### src/rtl/pwd_pkg.sv
// pwd_pkg: shared lock types and digit geometry
package pwd_pkg;
  localparam int PWD_DIGITS = 3;
  localparam int DIGIT_W = 4;
  localparam logic [DIGIT_W-1:0] BLANK_NIBBLE = 4'hF;
  typedef enum logic [2:0] {IDLE, D0, D1, D2, WAIT_CONF, PASS, FAIL, LOCK} state_t;
endpackage

### src/rtl/pwd_check_if.sv
// pwd_check_if: keypad/password inputs and verification results
interface pwd_check_if;
  import pwd_pkg::*;
  logic check;
  logic confirm;
  logic keyboard_en;
  logic [DIGIT_W-1:0] keyboard_num;
  logic setend;
  logic [PWD_DIGITS*DIGIT_W-1:0] setnum;
  logic [PWD_DIGITS*DIGIT_W-1:0] entered;
  logic [PWD_DIGITS-1:0] seat;
  logic pass_led;
  logic fail_led;
  logic alarm;
  logic [1:0] tries_left;
  modport master (
    output check, confirm, keyboard_en, keyboard_num, setend, setnum,
    input entered, seat, pass_led, fail_led, alarm, tries_left
  );
  modport slave (
    input check, confirm, keyboard_en, keyboard_num, setend, setnum,
    output entered, seat, pass_led, fail_led, alarm, tries_left
  );
endinterface

### src/rtl/lock_timer.sv
// lock_timer: one-shot countdown; done while the count sits at zero
module lock_timer #(
  parameter int LOCK_CYCLES = 100_000_000
) (
  input  logic clk,
  input  logic rst,
  input  logic start,
  output logic done
);
  localparam int W = $clog2(LOCK_CYCLES);
  logic [W-1:0] cnt;
  // load on start, then count down to zero and hold
  always_ff @(posedge clk or posedge rst)
    if (rst) cnt <= '0;
    else if (start) cnt <= W'(LOCK_CYCLES - 1);
    else if (cnt != '0) cnt <= cnt - 1'b1;
  assign done = cnt == '0;
endmodule

### src/rtl/pwd_check.sv
// pwd_check: collects a 3-digit attempt, compares with stored password, locks out after repeated failures
module pwd_check
  import pwd_pkg::*;
#(
  parameter int MAX_TRIES = 3,
  parameter int LOCK_CYCLES = 100_000_000
) (
  input logic clk,
  input logic rst,
  pwd_check_if.slave bus
);
  state_t st, nxt;
  logic [1:0] fail_cnt, fail_nxt, fail_inc, idx;
  logic [PWD_DIGITS*DIGIT_W-1:0] entered;
  logic [PWD_DIGITS-1:0] seat;
  logic clr, wr, done;
  assign fail_inc = fail_cnt + 2'd1;
  assign idx = st == D0 ? 2'd2 : st == D1 ? 2'd1 : 2'd0;
  assign bus.entered = entered;
  assign bus.seat = seat;
  assign bus.tries_left = 2'(MAX_TRIES) - fail_cnt;
  lock_timer #(.LOCK_CYCLES(LOCK_CYCLES)) u_timer (
    .clk(clk),
    .rst(rst),
    .start(nxt == LOCK && st != LOCK),
    .done(done)
  );
  // next state with priority setend abort > check restart > confirm > digit strobe
  always_comb begin
    nxt = st;
    fail_nxt = fail_cnt;
    clr = 1'b0;
    wr = 1'b0;
    case (st)
      IDLE: if (bus.check && bus.setend) begin nxt = D0; clr = 1'b1; end
      LOCK: if (done) begin nxt = IDLE; fail_nxt = '0; end
      default:
        if (!bus.setend) begin nxt = IDLE; clr = 1'b1; end
        else if (bus.check) begin nxt = D0; clr = 1'b1; end
        else if (st == WAIT_CONF && bus.confirm) begin
          fail_nxt = entered == bus.setnum ? 2'd0 : fail_inc;
          nxt = entered == bus.setnum ? PASS : fail_inc == 2'(MAX_TRIES) ? LOCK : FAIL;
        end
        else if (bus.keyboard_en && (st == D0 || st == D1 || st == D2)) begin
          wr = 1'b1;
          nxt = st == D0 ? D1 : st == D1 ? D2 : WAIT_CONF;
        end
    endcase
  end
  // state, failure count and registered Moore indications
  always_ff @(posedge clk or posedge rst)
    if (rst) begin
      st <= IDLE;
      fail_cnt <= '0;
      bus.pass_led <= 1'b0;
      bus.fail_led <= 1'b0;
      bus.alarm <= 1'b0;
    end else begin
      st <= nxt;
      fail_cnt <= fail_nxt;
      bus.pass_led <= nxt == PASS;
      bus.fail_led <= nxt == FAIL;
      bus.alarm <= nxt == LOCK;
    end
  // entry buffer: blanked on restart/abort, one nibble per accepted digit
  always_ff @(posedge clk or posedge rst)
    if (rst) begin
      entered <= {PWD_DIGITS{BLANK_NIBBLE}};
      seat <= '1;
    end else if (clr) begin
      entered <= {PWD_DIGITS{BLANK_NIBBLE}};
      seat <= '1;
    end else if (wr) begin
      entered[idx*DIGIT_W +: DIGIT_W] <= bus.keyboard_num;
      seat[idx] <= 1'b0;
    end
endmodule

### src/flat_wrapper.sv
// flat-port wrapper written by rule: the top's interface ports become plain ports
module pwd_check_flat import pwd_pkg::*;
#(
  parameter int MAX_TRIES = 3,
  parameter int LOCK_CYCLES = 100_000_000
)
  (clk, rst, bus_check, bus_confirm, bus_keyboard_en, bus_keyboard_num, bus_setend, bus_setnum, bus_entered, bus_seat, bus_pass_led, bus_fail_led, bus_alarm, bus_tries_left);
  pwd_check_if bus_i ();
  input logic clk;
  input logic rst;
  input wire logic [$bits(bus_i.check)-1:0] bus_check;
  input wire logic [$bits(bus_i.confirm)-1:0] bus_confirm;
  input wire logic [$bits(bus_i.keyboard_en)-1:0] bus_keyboard_en;
  input wire logic [$bits(bus_i.keyboard_num)-1:0] bus_keyboard_num;
  input wire logic [$bits(bus_i.setend)-1:0] bus_setend;
  input wire logic [$bits(bus_i.setnum)-1:0] bus_setnum;
  output wire logic [$bits(bus_i.entered)-1:0] bus_entered;
  output wire logic [$bits(bus_i.seat)-1:0] bus_seat;
  output wire logic [$bits(bus_i.pass_led)-1:0] bus_pass_led;
  output wire logic [$bits(bus_i.fail_led)-1:0] bus_fail_led;
  output wire logic [$bits(bus_i.alarm)-1:0] bus_alarm;
  output wire logic [$bits(bus_i.tries_left)-1:0] bus_tries_left;
  assign bus_i.check = bus_check;
  assign bus_i.confirm = bus_confirm;
  assign bus_i.keyboard_en = bus_keyboard_en;
  assign bus_i.keyboard_num = bus_keyboard_num;
  assign bus_i.setend = bus_setend;
  assign bus_i.setnum = bus_setnum;
  assign bus_entered = bus_i.entered;
  assign bus_seat = bus_i.seat;
  assign bus_pass_led = bus_i.pass_led;
  assign bus_fail_led = bus_i.fail_led;
  assign bus_alarm = bus_i.alarm;
  assign bus_tries_left = bus_i.tries_left;
  pwd_check #(.MAX_TRIES(MAX_TRIES), .LOCK_CYCLES(LOCK_CYCLES)) u_core (.clk(clk), .rst(rst), .bus(bus_i));
endmodule
### config.mk
export PLATFORM = asap7
export DESIGN_NAME = pwd_check_flat
export DESIGN_NICKNAME = d
export VERILOG_FILES = /design/src/rtl/pwd_pkg.sv /design/src/rtl/pwd_check_if.sv /design/src/rtl/lock_timer.sv /design/src/rtl/pwd_check.sv /design/src/flat_wrapper.sv
export SDC_FILE = /design/constraint.sdc
export NUM_CORES = 1
export LEC_CHECK = 0
export BUFFER_PORTS_ARGS = -buffer_cell BUFx2_ASAP7_75t_R
export CORE_AREA = 2.5 2.5 11.9 12.1
export CORNER = BC
export DETAILED_ROUTE_END_ITERATION = 10
export DIE_AREA = 0 0 14.4 14.6
export PLACE_DENSITY_LB_ADDON = 0.1
export SYNTH_ARGS = -nofsm -noshare
export SYNTH_HDL_FRONTEND = slang
export SYNTH_SLANG_ARGS = --single-unit
### constraint.sdc
# times in ps, capacitances in fF
create_clock -name clk -period 230 [get_ports clk]
set_clock_uncertainty 20 [all_clocks]
set_input_delay 57.5 -clock clk [delete_from_list [all_inputs] [get_ports clk]]
set_output_delay 57.5 -clock clk [all_outputs]
set_load 2 [all_outputs]
==> metrics.md, run 1 <==
| Metric | Value |
|---|---|
| Number of library cell types mapped by synthesis | `31` |
| Final routed wire length divided by cell count | `1.61 um` |
| Routability-driven placement congestion ratio | `0.560` |
| Result of the run | `finished, violations left` |
| DRC marker count from the first detailed-route iteration | `89` |
| Cell count after synthesis | `293` |
| Number of global-route vias before repair | `2,874` |
| GRT Residual Overflow | `0` |
| Synth cell count leaders | `50 x DFFASRHQNx1_ASAP7_75t_R, 38 x INVx1_ASAP7_75t_R, 29 x NAND2x1_ASAP7_75t_R` |
| Vias | `3,066` |
| Setup-failing EPs final | `19` |
| H-Tree Level Count | `2` |
| Global-route wire length before repair | `1.36 mm` |
| # diodes | `0` |
| Setup tns final | `-58.5 ps` |
| Kind of end point of the critical path | `flop` |
| Clock slew at the register clock pins of the worst setup and hold paths | `33 ps` |
| Critical Setup Path Class | `flop to flop` |
| Clock insertion delay at the later pin of the skew report | `42 ps` |
| Flip-flop cell with the highest count after synthesis | `DFFASRHQNx1_ASAP7_75t_R` |
| 1st-pass router iterations | `2` |
| Ratio of cells with drive above 1 in the final layout | `43.9%` |
| Sum of routed wire length over all layers | `834 um` |
| Family of cells with the greatest summed delay on the critical path | `simple AND/OR/NAND/NOR gates` |
| Maximum fanout encountered on the critical timing path | `12` |
| Top area cells in the synthesized netlist | `DFFASRHQNx1_ASAP7_75t_R 44%, XOR2x2_ASAP7_75t_R 6.0%, NAND2x1_ASAP7_75t_R 6.0%` |
| Share of async-settable or async-resettable flops after synthesis | `100%` |
| CP Data Required Time | `238 ps` |
| Count of yosys warnings during synthesis | `1` |
| RSZ-0062 raised after global routing | `true` |
| Critical Path, Cell by Cell | `AND5x1 > AND4x2 > NAND3x2 > AOI22x1 > AOI211x1 > BUFx3 > NOR2x1` |
| Floorplan row count | `34` |
| Number of nets still failing antenna checks after routing | `0` |
| Filler cells | `493` |
| Vertical die dimension | `14.6 um` |
| Data arrival time at the worst-slack endpoint | `244 ps` |
| CP startpoint kind | `flop` |
| M2 track utilization from global routing | `10.3%` |
| Register bit total from synthesis | `50` |
| Fmax achieved | `4250 MHz` |
| Fraction of the yosys area taken by sequential cells | `44.5%` |
| Post-route clock period utilization | `102%` |
| Maximum vdd ir drop | `0.00396 V` |
| Slew Limit Fails | `0` |
| Area added between synthesis and finish | `31.9%` |
| Root cell of the clock tree | `BUFx2_ASAP7_75t_R` |
| Overall Global Routing Usage | `4.88%` |
| Fraction of M4 tracks used by global routing | `2.56%` |
| Placeable core region | `85.8 um2` |
| Leakage power summed over all cells | `36.9 nW` |
| Launching instance or port of the critical path | `u_core.u_timer.cnt[13]` |
| Power density of the placed cells | `11,400 nW/um2` |
| Die Outline Area | `210 um2` |
| Count of endpoints failing hold in the final timing report | `0` |
| Floorplan die width | `14.4 um` |
| Routed vias/inst | `5.93` |
| Area share of the largest cell type after synthesis | `44.5%` |
| Post-route setup slack | `-5.41 ps` |
| Combined area of all synthesized cells | `42.6 um2` |
| Post-synth top area cell | `DFFASRHQNx1_ASAP7_75t_R` |
| Global routing's busiest layer | `M2` |
| Largest net degree at the start of global routing | `19` |
| Buf/Inv on CP | `1` |
| Detail Placement HPWL | `683 um` |
| Min-Delay Path Class | `primary input to async pin` |
| Buffers from clock root to sink, at most | `2` |
| Slew at the pin with the worst max-slew slack | `81.5 ps` |
| Slew headroom | `74.5%` |
| Max cap viols | `0` |
| Number of hold buffers added after CTS | `0` |
| Number of clock buffers inserted by TritonCTS | `5` |
| Critical R2R Launch | `u_core.u_timer.cnt[13]` |
| Initial core utilization | `49.7%` |
| Cell at the slowest stage of the critical path | `DFFASRHQNx1_ASAP7_75t_R` |
| Final #Nets | `470` |
| Number of top-level pins | `42` |
| TritonCTS clock tree | `built` |
| Total Power Consumption | `640 uW` |
| Quantity of I/O buffers inserted on ports | `41` |
| Hold Worst Slack | `4.93 ps` |
| GR Layer Usage M3 | `8.92%` |
| Remaining routing DRC violations | `0` |
| Cell with the most instances after synthesis | `DFFASRHQNx1_ASAP7_75t_R` |
| Violations in the final reports | `negative setup slack` |
| Synthesized area divided by synthesized cell count | `0.145 um2` |
| Crit path time final | `235 ps` |
| Total number of clock tree sinks | `50` |
| Slowest cell delay on critical path | `48 ps` |
layout make-up:
class / count / area (um2) / area share (%)
inverter: 38 / 1.66 / 2.96
clock buffer: 8 / 0.846 / 1.50
tap: 68 / 1.98 / 3.53
tie: 50 / 2.19 / 3.89
multi-input combinational: 194 / 21.4 / 38.0
timing repair buffer: 109 / 9.20 / 16.4
sequential: 50 / 19.0 / 33.7
worst register-to-register path, stage by stage, from the launching register on:
cell and delay (ps):
DFFASRHQNx1_ASAP7_75t_R 48, AND5x1_ASAP7_75t_R 32, AND4x2_ASAP7_75t_R 35, NAND3x2_ASAP7_75t_R 12, AOI22x1_ASAP7_75t_R 14, AOI211x1_ASAP7_75t_R 20
BUFx3_ASAP7_75t_R 26, NOR2x1_ASAP7_75t_R 14
final timing paths:
path	to	slack (ps)	cells after the start
hold reg to reg	u_core.bus.seat[2]	19	1
setup / recovery	u_core.u_timer.cnt[17]	-5	7
setup reg to reg	u_core.u_timer.cnt[17]	-5	7
min in group clk	u_core.bus.entered[3]	9	3
hold / removal	u_core.u_timer.cnt[8]	5	2
max in group asynchronous	u_core.bus.seat[0]	119	3
power by group:
group	total (mW)	switching, mW	internal (mW)
logic	0.155	0.0641	0.0908
clock network	0.186	0.102	0.0843
registers	0.300	0.0160	0.284
total	0.640	0.182	0.459
timing repair:
action / CTS / global route
pin swaps: 2 / 1
gates resized for setup: 3 / 3
endpoints found under the setup margin: 28 / 28
endpoints found under the hold margin: 0 / 0
setup buffers: 6 / 1
cells in the final DEF (no fill, tap or decap), drive strengths merged, types with 3 or more instances in the layout:
cell	count
BUF	117
DFFASRHQN	50
TIEHI	50
INV	38
NAND2	29
AND3	19
OR2	17
AND4	17
XOR2	16
XNOR2	15
NOR2	14
AND2	12
OA211	10
AO21	8
OR3	7
OAI21	7
AND5	6
AOI21	4
OA21	3
NAND3	3
logic make-up (layout without fill, tap and decap cells):
logic type	count (synthesis)	in the layout	share of synthesized area, %
AO/OA/AOI/OAI	37	37	10.0
buffers and inverters	48	155	5.82
AND/OR/NAND/NOR	126	126	27.9
other	1	50	0.103
XOR/XNOR	31	31	11.7
flip-flops	50	50	44.5
through the flow:
stage | utilization (%) | instances | setup WS, ps | cell area [um2]
after global routing | 65.5 | 517 | -13.7 | 56.2
final | 65.5 | 517 | -5.41 | 56.2
after floorplan | - | 342 | -23.5 | 44.8
after global placement | 63.5 | 502 | -21.3 | 54.5
after CTS | 65.3 | 516 | -4.80 | 56.0
after detailed placement | 63.5 | 502 | -22.6 | 54.5
per-layer routing:
metal / routed length (um) / vias up
M1: - / 1226
M5: 52 / 0
M2: 325 / 1687
M6: 0 / 0
M3: 375 / 122
M7: 0 / -
M4: 81 / 31
sequential cells by signal, indices dropped and copies added (netlist names):
name	count
u_core.u_timer.cnt	27
u_core.bus.entered	12
u_core.bus.seat	3
u_core.st	3
u_core.fail_cnt	2
u_core.bus.alarm	1
u_core.bus.fail_led	1
u_core.bus.pass_led	1
Power figures use the tool's default switching activity.
==> run 2: changes to the inputs <==
--- a/config.mk
+++ b/config.mk
@@ -6,11 +6,13 @@
 export NUM_CORES = 1
 export LEC_CHECK = 0
 export BUFFER_PORTS_ARGS = -buffer_cell BUFx2_ASAP7_75t_R
-export CORE_AREA = 2.5 2.5 11.9 12.1
+export CORE_AREA = 2.5 2.5 12.1 12.3
 export CORNER = BC
 export DETAILED_ROUTE_END_ITERATION = 10
-export DIE_AREA = 0 0 14.4 14.6
+export DIE_AREA = 0 0 14.6 14.8
 export PLACE_DENSITY_LB_ADDON = 0.1
 export SYNTH_ARGS = -nofsm -noshare
 export SYNTH_HDL_FRONTEND = slang
+export SYNTH_HIERARCHICAL = 1
+export SYNTH_MINIMUM_KEEP_SIZE = 0
 export SYNTH_SLANG_ARGS = --single-unit
==> metrics.md, run 2 <==
| Metric | Value |
|---|---|
| Largest registers | `u_core/u_timer/cnt (27), u_core/bus.entered (12)` |
| TritonCTS clock tree | `built` |
| Detail Placement HPWL | `732 um (+7.2%)` |
| Cell count after synthesis | `307 (+4.8%)` |
| Share of async-settable or async-resettable flops after synthesis | `100% (unchanged)` |
| RSZ-0062 raised after global routing | `true` |
| Slew Limit Fails | `0 (unchanged)` |
| Slowest cell delay on critical path | `50 ps (+2 ps)` |
| Slew headroom | `71.6% (-2.9 points)` |
| Count of endpoints failing hold in the final timing report | `0 (unchanged)` |
| Floorplan row count | `35 (+2.9%)` |
| # diodes | `0 (unchanged)` |
| Highest-count cells in the layout ignoring fill and taps | `68 x BUFx3_ASAP7_75t_R, 50 x DFFASRHQNx1_ASAP7_75t_R, 50 x TIEHIx1_ASAP7_75t_R` |
| Ratio of cells with drive above 1 in the final layout | `42.2% (-1.6 points)` |
| 1st-pass router iterations | `2 (unchanged)` |
| Sequential cell area | `19.0 um2 (unchanged)` |
| Clock slew at the register clock pins of the worst setup and hold paths | `36 ps (+4 ps)` |
| Kind of end point of the critical path | `flop` |
| CP startpoint kind | `flop` |
| Post-route setup slack | `-26.4 ps (-21.0 ps)` |
| Placeable core region | `90.3 um2 (+5.3%)` |
| Crit path time final | `256 ps (+21.0 ps)` |
| Critical Path, Cell by Cell | `AND5x2 > AND5x2 > NAND2x2 > INVx2 > NOR2x2 > AOI211x1 > AOI211x1 > AND2x4 > INVx4 > OA211x2` |
| Number of library cell types mapped by synthesis | `41 (+32%)` |
| Global-route wire length before repair | `1.49 mm (+9.8%)` |
| Quantity of I/O buffers inserted on ports | `41 (unchanged)` |
| Top register by number of flip-flops | `u_core/u_timer/cnt` |
| DP Area | `57.2 um2 (+5.0%)` |
| Area of the multi-input gates | `23.5 um2 (+9.8%)` |
| Finished Core Util | `65.0% (-0.49 points)` |
| Number of hold buffers added after CTS | `0 (unchanged)` |
| Setup-failing EPs final | `29 (+10)` |
| Combined area of all synthesized cells | `44.9 um2 (+5.4%)` |
| Register bit total from synthesis | `50 (unchanged)` |
| Initial core utilization | `49.7% (about the same)` |
| Total Power Consumption | `878 uW (+37%)` |
| Count of yosys warnings during synthesis | `34 (+33)` |
| Total number of clock tree sinks | `50 (unchanged)` |
| Clock insertion delay at the later pin of the skew report | `44 ps (about the same)` |
| Flip-flop cell with the highest count after synthesis | `DFFASRHQNx1_ASAP7_75t_R` |
| Fmax achieved | `3900 MHz (-8.2%)` |
| Filler cells | `526 (+6.7%)` |
| Synthesized area divided by synthesized cell count | `0.146 um2 (+0.60%)` |
| Vertical die dimension | `14.8 um (+1.4%)` |
| Violations in the final reports | `negative setup slack` |
| Number of global-route vias before repair | `3,078 (+7.1%)` |
| CP Data Required Time | `240 ps (about the same)` |
| Post-synth top area cell | `DFFASRHQNx1_ASAP7_75t_R` |
| Synth cell count leaders | `50 x DFFASRHQNx1_ASAP7_75t_R, 42 x INVx1_ASAP7_75t_R, 31 x NAND2x1_ASAP7_75t_R` |
| Power density of the placed cells | `15,000 nW/um2 (+31%)` |
| Routability-driven placement congestion ratio | `0.526 (-6.0%)` |
| Max cap viols | `0 (unchanged)` |
| Buffers from clock root to sink, at most | `2 (unchanged)` |
| Remaining routing DRC violations | `0 (unchanged)` |
| Routed vias/inst | `5.97 (+0.61%)` |
| GRT Residual Overflow | `0 (unchanged)` |
| Cell at the slowest stage of the critical path | `DFFASRHQNx1_ASAP7_75t_R` |
| Die Outline Area | `216 um2 (+2.8%)` |
| Floorplan die width | `14.6 um (+1.4%)` |
| Number of nets still failing antenna checks after routing | `0 (unchanged)` |
| Cell with the most instances after synthesis | `DFFASRHQNx1_ASAP7_75t_R` |
| Final design instance area without fill | `58.7 um2 (+4.5%)` |
| Leading cell type in the layout, fill and taps excluded | `BUFx3_ASAP7_75t_R` |
| Result of the run | `finished, violations left` |
| Sum of routed wire length over all layers | `905 um (+8.5%)` |
| Vias | `3,186 (+3.9%)` |
| Flip-flop count of the largest register, all copies and words added | `27 (unchanged)` |
| Leakage power summed over all cells | `38.4 nW (+4.0%)` |
| Area share of the largest cell type after synthesis | `42.2% (-2.3 points)` |
| Critical Setup Path Class | `flop to flop` |
| Fraction of the yosys area taken by sequential cells | `42.2% (-2.3 points)` |
| Final #Nets | `485 (+3.2%)` |
| Post-route clock period utilization | `111% (+9.1 points)` |
| Root cell of the clock tree | `BUFx2_ASAP7_75t_R` |
| Setup tns final | `-527 ps (-469 ps)` |
| Number of clock buffers inserted by TritonCTS | `5 (unchanged)` |
| DRC marker count from the first detailed-route iteration | `54 (-39%)` |
| Largest net degree at the start of global routing | `24 (+5)` |
| Area added between synthesis and finish | `30.8%` |
| Number of top-level pins | `42 (unchanged)` |
| Top area cells in the synthesized netlist | `DFFASRHQNx1_ASAP7_75t_R 42%, NAND2x1_ASAP7_75t_R 6.0%, XNOR2x1_ASAP7_75t_R 5.1%` |
| H-Tree Level Count | `2 (unchanged)` |
| Data arrival time at the worst-slack endpoint | `266 ps (+22 ps)` |
| Min-Delay Path Class | `primary input to async pin` |
| Overall Global Routing Usage | `5.29% (+0.41 points)` |
| Maximum fanout encountered on the critical timing path | `6 (-6)` |
| Final routed wire length divided by cell count | `1.69 um (+5.1%)` |
| Maximum vdd ir drop | `0.00569 V (+43%)` |
| Slew at the pin with the worst max-slew slack | `90.9 ps (+9.35 ps)` |
## run 2: changes by cell type after synthesis, sizes merged, moves of 4 or more
cell   delta
XNOR2     +8
AND3      -8
OA21      +5
AND4      -7
INV       +4
OA211     -8
XOR2      -9
OR4       +8
NOR2      -7
OR2       -6
AO21     +16
OR3       +4
## run 2: worst paths after layout
| check | to | start | slack, ps | cells past startpoint |
|---|---|---|---|---|
| setup reg to reg | u_core/u_timer/cnt[9] | u_core/u_timer/cnt[24] | -26 | 10 |
| min in group clk | u_core/bus.seat[2] | u_core/bus.seat[2] | 19 | 1 |
| max in group asynchronous | u_core/u_timer/cnt[3] | rst | 124 | 3 |
| setup / recovery | u_core/u_timer/cnt[9] | u_core/u_timer/cnt[24] | -26 | 10 |
| hold / removal | u_core/u_timer/cnt[21] | rst | 8 | 2 |
| hold reg to reg | u_core/bus.seat[2] | u_core/bus.seat[2] | 19 | 1 |
## run 2: repair_timing
item | CTS | global route
setup buffers | 4 | 1
pin swaps | 10 | 5
gates cloned | 1 | 0
endpoints found under the setup margin | 29 | 30
hold endpoints to repair | 0 | 0
resized for setup | 9 | 1
## run 2: cell type report
cell class              count  area share, %
inverters                  42           3.23
repair inverters            1          0.124
repair buffers            113           16.2
tie cells                  50           3.72
multi-input cells         200           39.9
clock inverters             3          0.422
flip-flops and latches     50           32.3
clock buffers               5          0.621
well taps                  70           3.47
## run 2: kinds of logic (layout without fill, tap and decap cells)
| family | Yosys count | after routing | synth area share, % |
|---|---|---|---|
| simple gates | 119 | 119 | 27.6 |
| buf+inv | 55 | 164 | 6.59 |
| compound gates | 51 | 51 | 12.3 |
| flops | 50 | 50 | 42.2 |
| xor+xnor | 30 | 30 | 11.2 |
| other cells | 2 | 50 | 0.195 |
## run 2: stage by stage
stage | worst slack [ps] | hold WS (ps) | std cells
6_report | -26.4 | 7.85 | 534
5_1_grt | -34.6 | 7.04 | 534
4_1_cts | -28.5 | 7.36 | 533
3_5_place_dp | -25.6 | 18.8 | 520
3_3_place_gp | -24.6 | 18.3 | 520
2_1_floorplan | -74.2 | 16.9 | 355
## run 2: routing by layer
metal  share of wire (%)  global-route usage, %  wire [um]
M2                    34                   10.1        310
M3                    50                   11.0        454
M4                    12                   3.26        108
M5                   3.4                   1.40         31
M6                     0                      0          0
M7                     0                      0          0
## run 2: power by group
group / switching [mW] / internal [mW] / total (mW)
Sequential: 0.0292 / 0.329 / 0.358
Clock: 0.115 / 0.0394 / 0.154
Combinational: 0.165 / 0.201 / 0.366
## run 2: worst max-delay path: cells and delay by family (launching register included)
family | cells | cell delay [ps]
buffers and inverters | 2 | 18
DFF | 1 | 50
AOI/OAI and AO/OA | 3 | 45
and+or+nand+nor | 5 | 106
==> run 3: changes to the inputs <==
--- a/config.mk
+++ b/config.mk
@@ -6,10 +6,11 @@
 export NUM_CORES = 1
 export LEC_CHECK = 0
 export BUFFER_PORTS_ARGS = -buffer_cell BUFx2_ASAP7_75t_R
-export CORE_AREA = 2.5 2.5 12.1 12.3
+export CORE_AREA = 2.5 2.5 11.9 12.1
 export CORNER = BC
 export DETAILED_ROUTE_END_ITERATION = 10
-export DIE_AREA = 0 0 14.6 14.8
+export DIE_AREA = 0 0 14.4 14.6
+export GPL_TIMING_DRIVEN = 1
 export PLACE_DENSITY_LB_ADDON = 0.1
 export SYNTH_ARGS = -nofsm -noshare
 export SYNTH_HDL_FRONTEND = slang
==> metrics.md, run 3 (synthesis gave the netlist of run 2 again) <==
| Metric | Value |
|---|---|
| Result of the run | `finished, violations left` |
| Violations in the final reports | `negative setup slack` |
| Setup-failing EPs final | `30 (+3.4%)` |
| DP Area | `57.0 um2 (-0.41%)` |
| Slew Limit Fails | `0 (unchanged)` |
| Switching power share of the total | `34.8% (-0.33 points)` |
| GRT Residual Overflow | `0 (unchanged)` |
| Vertical die dimension | `14.6 um (-1.4%)` |
| Min-Delay Path Class | `primary input to async pin` |
| Ratio of cells with drive above 1 in the final layout | `43.0% (+0.80 points)` |
| Final routed wire length divided by cell count | `1.68 um (-0.96%)` |
| Total internal power | `570 uW (+0.20%)` |
| Number of global-route vias before repair | `3,105 (+0.88%)` |
| Global-route wire length before repair | `1.48 mm (-0.87%)` |
| Number of top-level pins | `42 (unchanged)` |
| Routed vias/inst | `5.99 (+0.31%)` |
| Leakage power summed over all cells | `39.0 nW (+1.6%)` |
| Family of cells with the greatest summed delay on the critical path | `simple AND/OR/NAND/NOR gates` |
| Buffers from clock root to sink, at most | `2 (unchanged)` |
| Area added between synthesis and finish | `31.5%` |
| Power density of the placed cells | `14,800 nW/um2 (-0.85%)` |
| Data arrival time at the worst-slack endpoint | `271 ps (+5 ps)` |
| Comb pwr share | `41.8% (about the same)` |
| Number of clock buffers inserted by TritonCTS | `5 (unchanged)` |
| Critical Setup Path Class | `flop to flop` |
| Switching power | `305 uW (-1.3%)` |
| Final design instance area without fill | `59.1 um2 (+0.55%)` |
| Post-route clock period utilization | `113% (+1.7 points)` |
| Clock network fraction of design power | `17.6% (about the same)` |
| Max cap viols | `0 (unchanged)` |
| Maximum vdd ir drop | `0.00564 V (-0.80%)` |
| Flip-flop count of the largest register, all copies and words added | `27 (unchanged)` |
| Floorplan row count | `34 (-2.9%)` |
| Cell total after placement | `516 (-0.77%)` |
| Detail Placement HPWL | `714 um (-2.5%)` |
| Final #Nets | `488 (+0.62%)` |
| Remaining routing DRC violations | `0 (unchanged)` |
| Kind of end point of the critical path | `flop` |
| Cell at the slowest stage of the critical path | `DFFASRHQNx1_ASAP7_75t_R` |
| 1st-pass router iterations | `4 (+2)` |
| Critical Path, Cell by Cell | `AND5x2 > AND5x2 > NAND2x2 > INVx2 > NOR2x2 > AOI211x1 > AOI211x1 > AND2x4 > INVx2 > OA21x2` |
| Overall Global Routing Usage | `5.29% (about the same)` |
| Largest registers | `u_core/u_timer/cnt (27), u_core/bus.entered (12)` |
| Highest-count cells in the layout ignoring fill and taps | `70 x BUFx3_ASAP7_75t_R, 50 x DFFASRHQNx1_ASAP7_75t_R, 50 x TIEHIx1_ASAP7_75t_R` |
| Leading cell type in the layout, fill and taps excluded | `BUFx3_ASAP7_75t_R` |
| Post-route setup slack | `-30.4 ps (-3.97 ps)` |
| Total number of clock tree sinks | `50 (unchanged)` |
| Root cell of the clock tree | `BUFx2_ASAP7_75t_R` |
| RSZ-0062 raised after global routing | `true` |
| Largest net degree at the start of global routing | `24 (unchanged)` |
| Number of nets still failing antenna checks after routing | `0 (unchanged)` |
| Total Power Consumption | `875 uW (-0.31%)` |
| Floorplan die width | `14.4 um (-1.4%)` |
| DRC marker count from the first detailed-route iteration | `95 (+76%)` |
| CP startpoint kind | `flop` |
| Post-route insts no fill | `535 (+0.19%)` |
| Maximum fanout encountered on the critical timing path | `6 (unchanged)` |
| Fmax achieved | `3840 MHz (-1.5%)` |
| Die Outline Area | `210 um2 (-2.7%)` |
| Clock slew at the register clock pins of the worst setup and hold paths | `36 ps (about the same)` |
| Post-placement worst setup slack | `-26.9 ps (-1.27 ps)` |
| Slowest cell delay on critical path | `51 ps (about the same)` |
| Flop pwr share | `40.6% (-0.2 points)` |
| Crit path time final | `260 ps (+3.97 ps)` |
| Sum of routed wire length over all layers | `898 um (-0.77%)` |
| Vias | `3,202 (+0.50%)` |
| Clock insertion delay at the later pin of the skew report | `44 ps (about the same)` |
| Count of endpoints failing hold in the final timing report | `0 (unchanged)` |
| Hold Worst Slack | `8.61 ps (+0.761 ps)` |
| Quantity of I/O buffers inserted on ports | `41 (unchanged)` |
| Routability-driven placement congestion ratio | `0.527 (about the same)` |
| # diodes | `0 (unchanged)` |
| Slew at the pin with the worst max-slew slack | `96.8 ps (+5.99 ps)` |
| H-Tree Level Count | `2 (unchanged)` |
| Slew headroom | `69.7% (-1.9 points)` |
| Top register by number of flip-flops | `u_core/u_timer/cnt` |
| Placeable core region | `85.8 um2 (-5.1%)` |
| TritonCTS clock tree | `built` |
| Buf/Inv on CP | `2 (unchanged)` |
| CP Data Required Time | `241 ps (about the same)` |
| Initial core utilization | `52.4% (+2.6 points)` |
==> run 3: path summary, 6_finish.rpt <==
| path | start | end | slack [ps] | depth (start not counted) |
|---|---|---|---|---|
| max | u_core/u_timer/cnt[24] | u_core/u_timer/cnt[10] | -30 | 10 |
| min | rst | u_core/bus.alarm | 9 | 3 |
| max reg2reg | u_core/u_timer/cnt[24] | u_core/u_timer/cnt[10] | -30 | 10 |
| min reg2reg | u_core/bus.seat[2] | u_core/bus.seat[2] | 19 | 1 |
| max in group asynchronous | rst | u_core/u_timer/cnt[17] | 124 | 3 |
| min in group clk | u_core/bus.seat[2] | u_core/bus.seat[2] | 19 | 1 |
==> run 3: timing repair <==
item / in CTS / in global routing
pin swaps: 3 / 4
endpoints found under the setup margin: 30 / 30
cloned: 1 / 0
hold buffers: 0 / 0
setup buffers: 6 / 4
resized for setup: 4 / 9
==> run 3: cell type report <==
type	count	area [um2]
Inverter	42	1.91
Tap cell	68	1.98
Tie cell	50	2.19
Clock buffer	5	0.365
Fill cell	496	26.7
Clock inverter	3	0.248
Timing Repair inverter	1	0.0583
Timing Repair Buffer	116	9.84
Sequential cell	50	19.0
Multi-Input combinational cell	200	23.5
==> run 3: per-stage QoR <==
| stage | TNS (ps) | util (%) |
|---|---|---|
| after floorplan | -1697 | - |
| after global placement | -576 | 66.4 |
| after detailed placement | -590 | 66.4 |
| after CTS | -538 | 68.0 |
| after global routing | -806 | 68.9 |
| final | -636 | 68.9 |
==> run 3: power groups by stage <==
stage	sequential [mW]	combinational [mW]	clock, mW
floorplan	0.384	0.235	0
global placement	0.364	0.356	0
detailed placement	0.365	0.359	0
CTS	0.356	0.360	0.157
global route	0.359	0.382	0.165
finish	0.355	0.366	0.154
==> run 3: per-layer routing <==
| layer | global-route usage [%] | routed length (um) | vias to the layer above | part of all wire (%) |
|---|---|---|---|---|
| M7 | 0 | 0 | - | 0 |
| M4 | 2.04 | 83 | 33 | 9.2 |
| M6 | 0 | 0 | 0 | 0 |
| M5 | 2.35 | 56 | 0 | 6.2 |
| M1 | - | - | 1257 | - |
| M2 | 11.1 | 332 | 1762 | 37 |
| M3 | 10.3 | 426 | 150 | 47 |
==> run 3: tightest hold or removal path: stages <==
cell and delay [ps]:
BUFx2_ASAP7_75t_R 11, INVx1_ASAP7_75t_R 5, BUFx3_ASAP7_75t_R 27
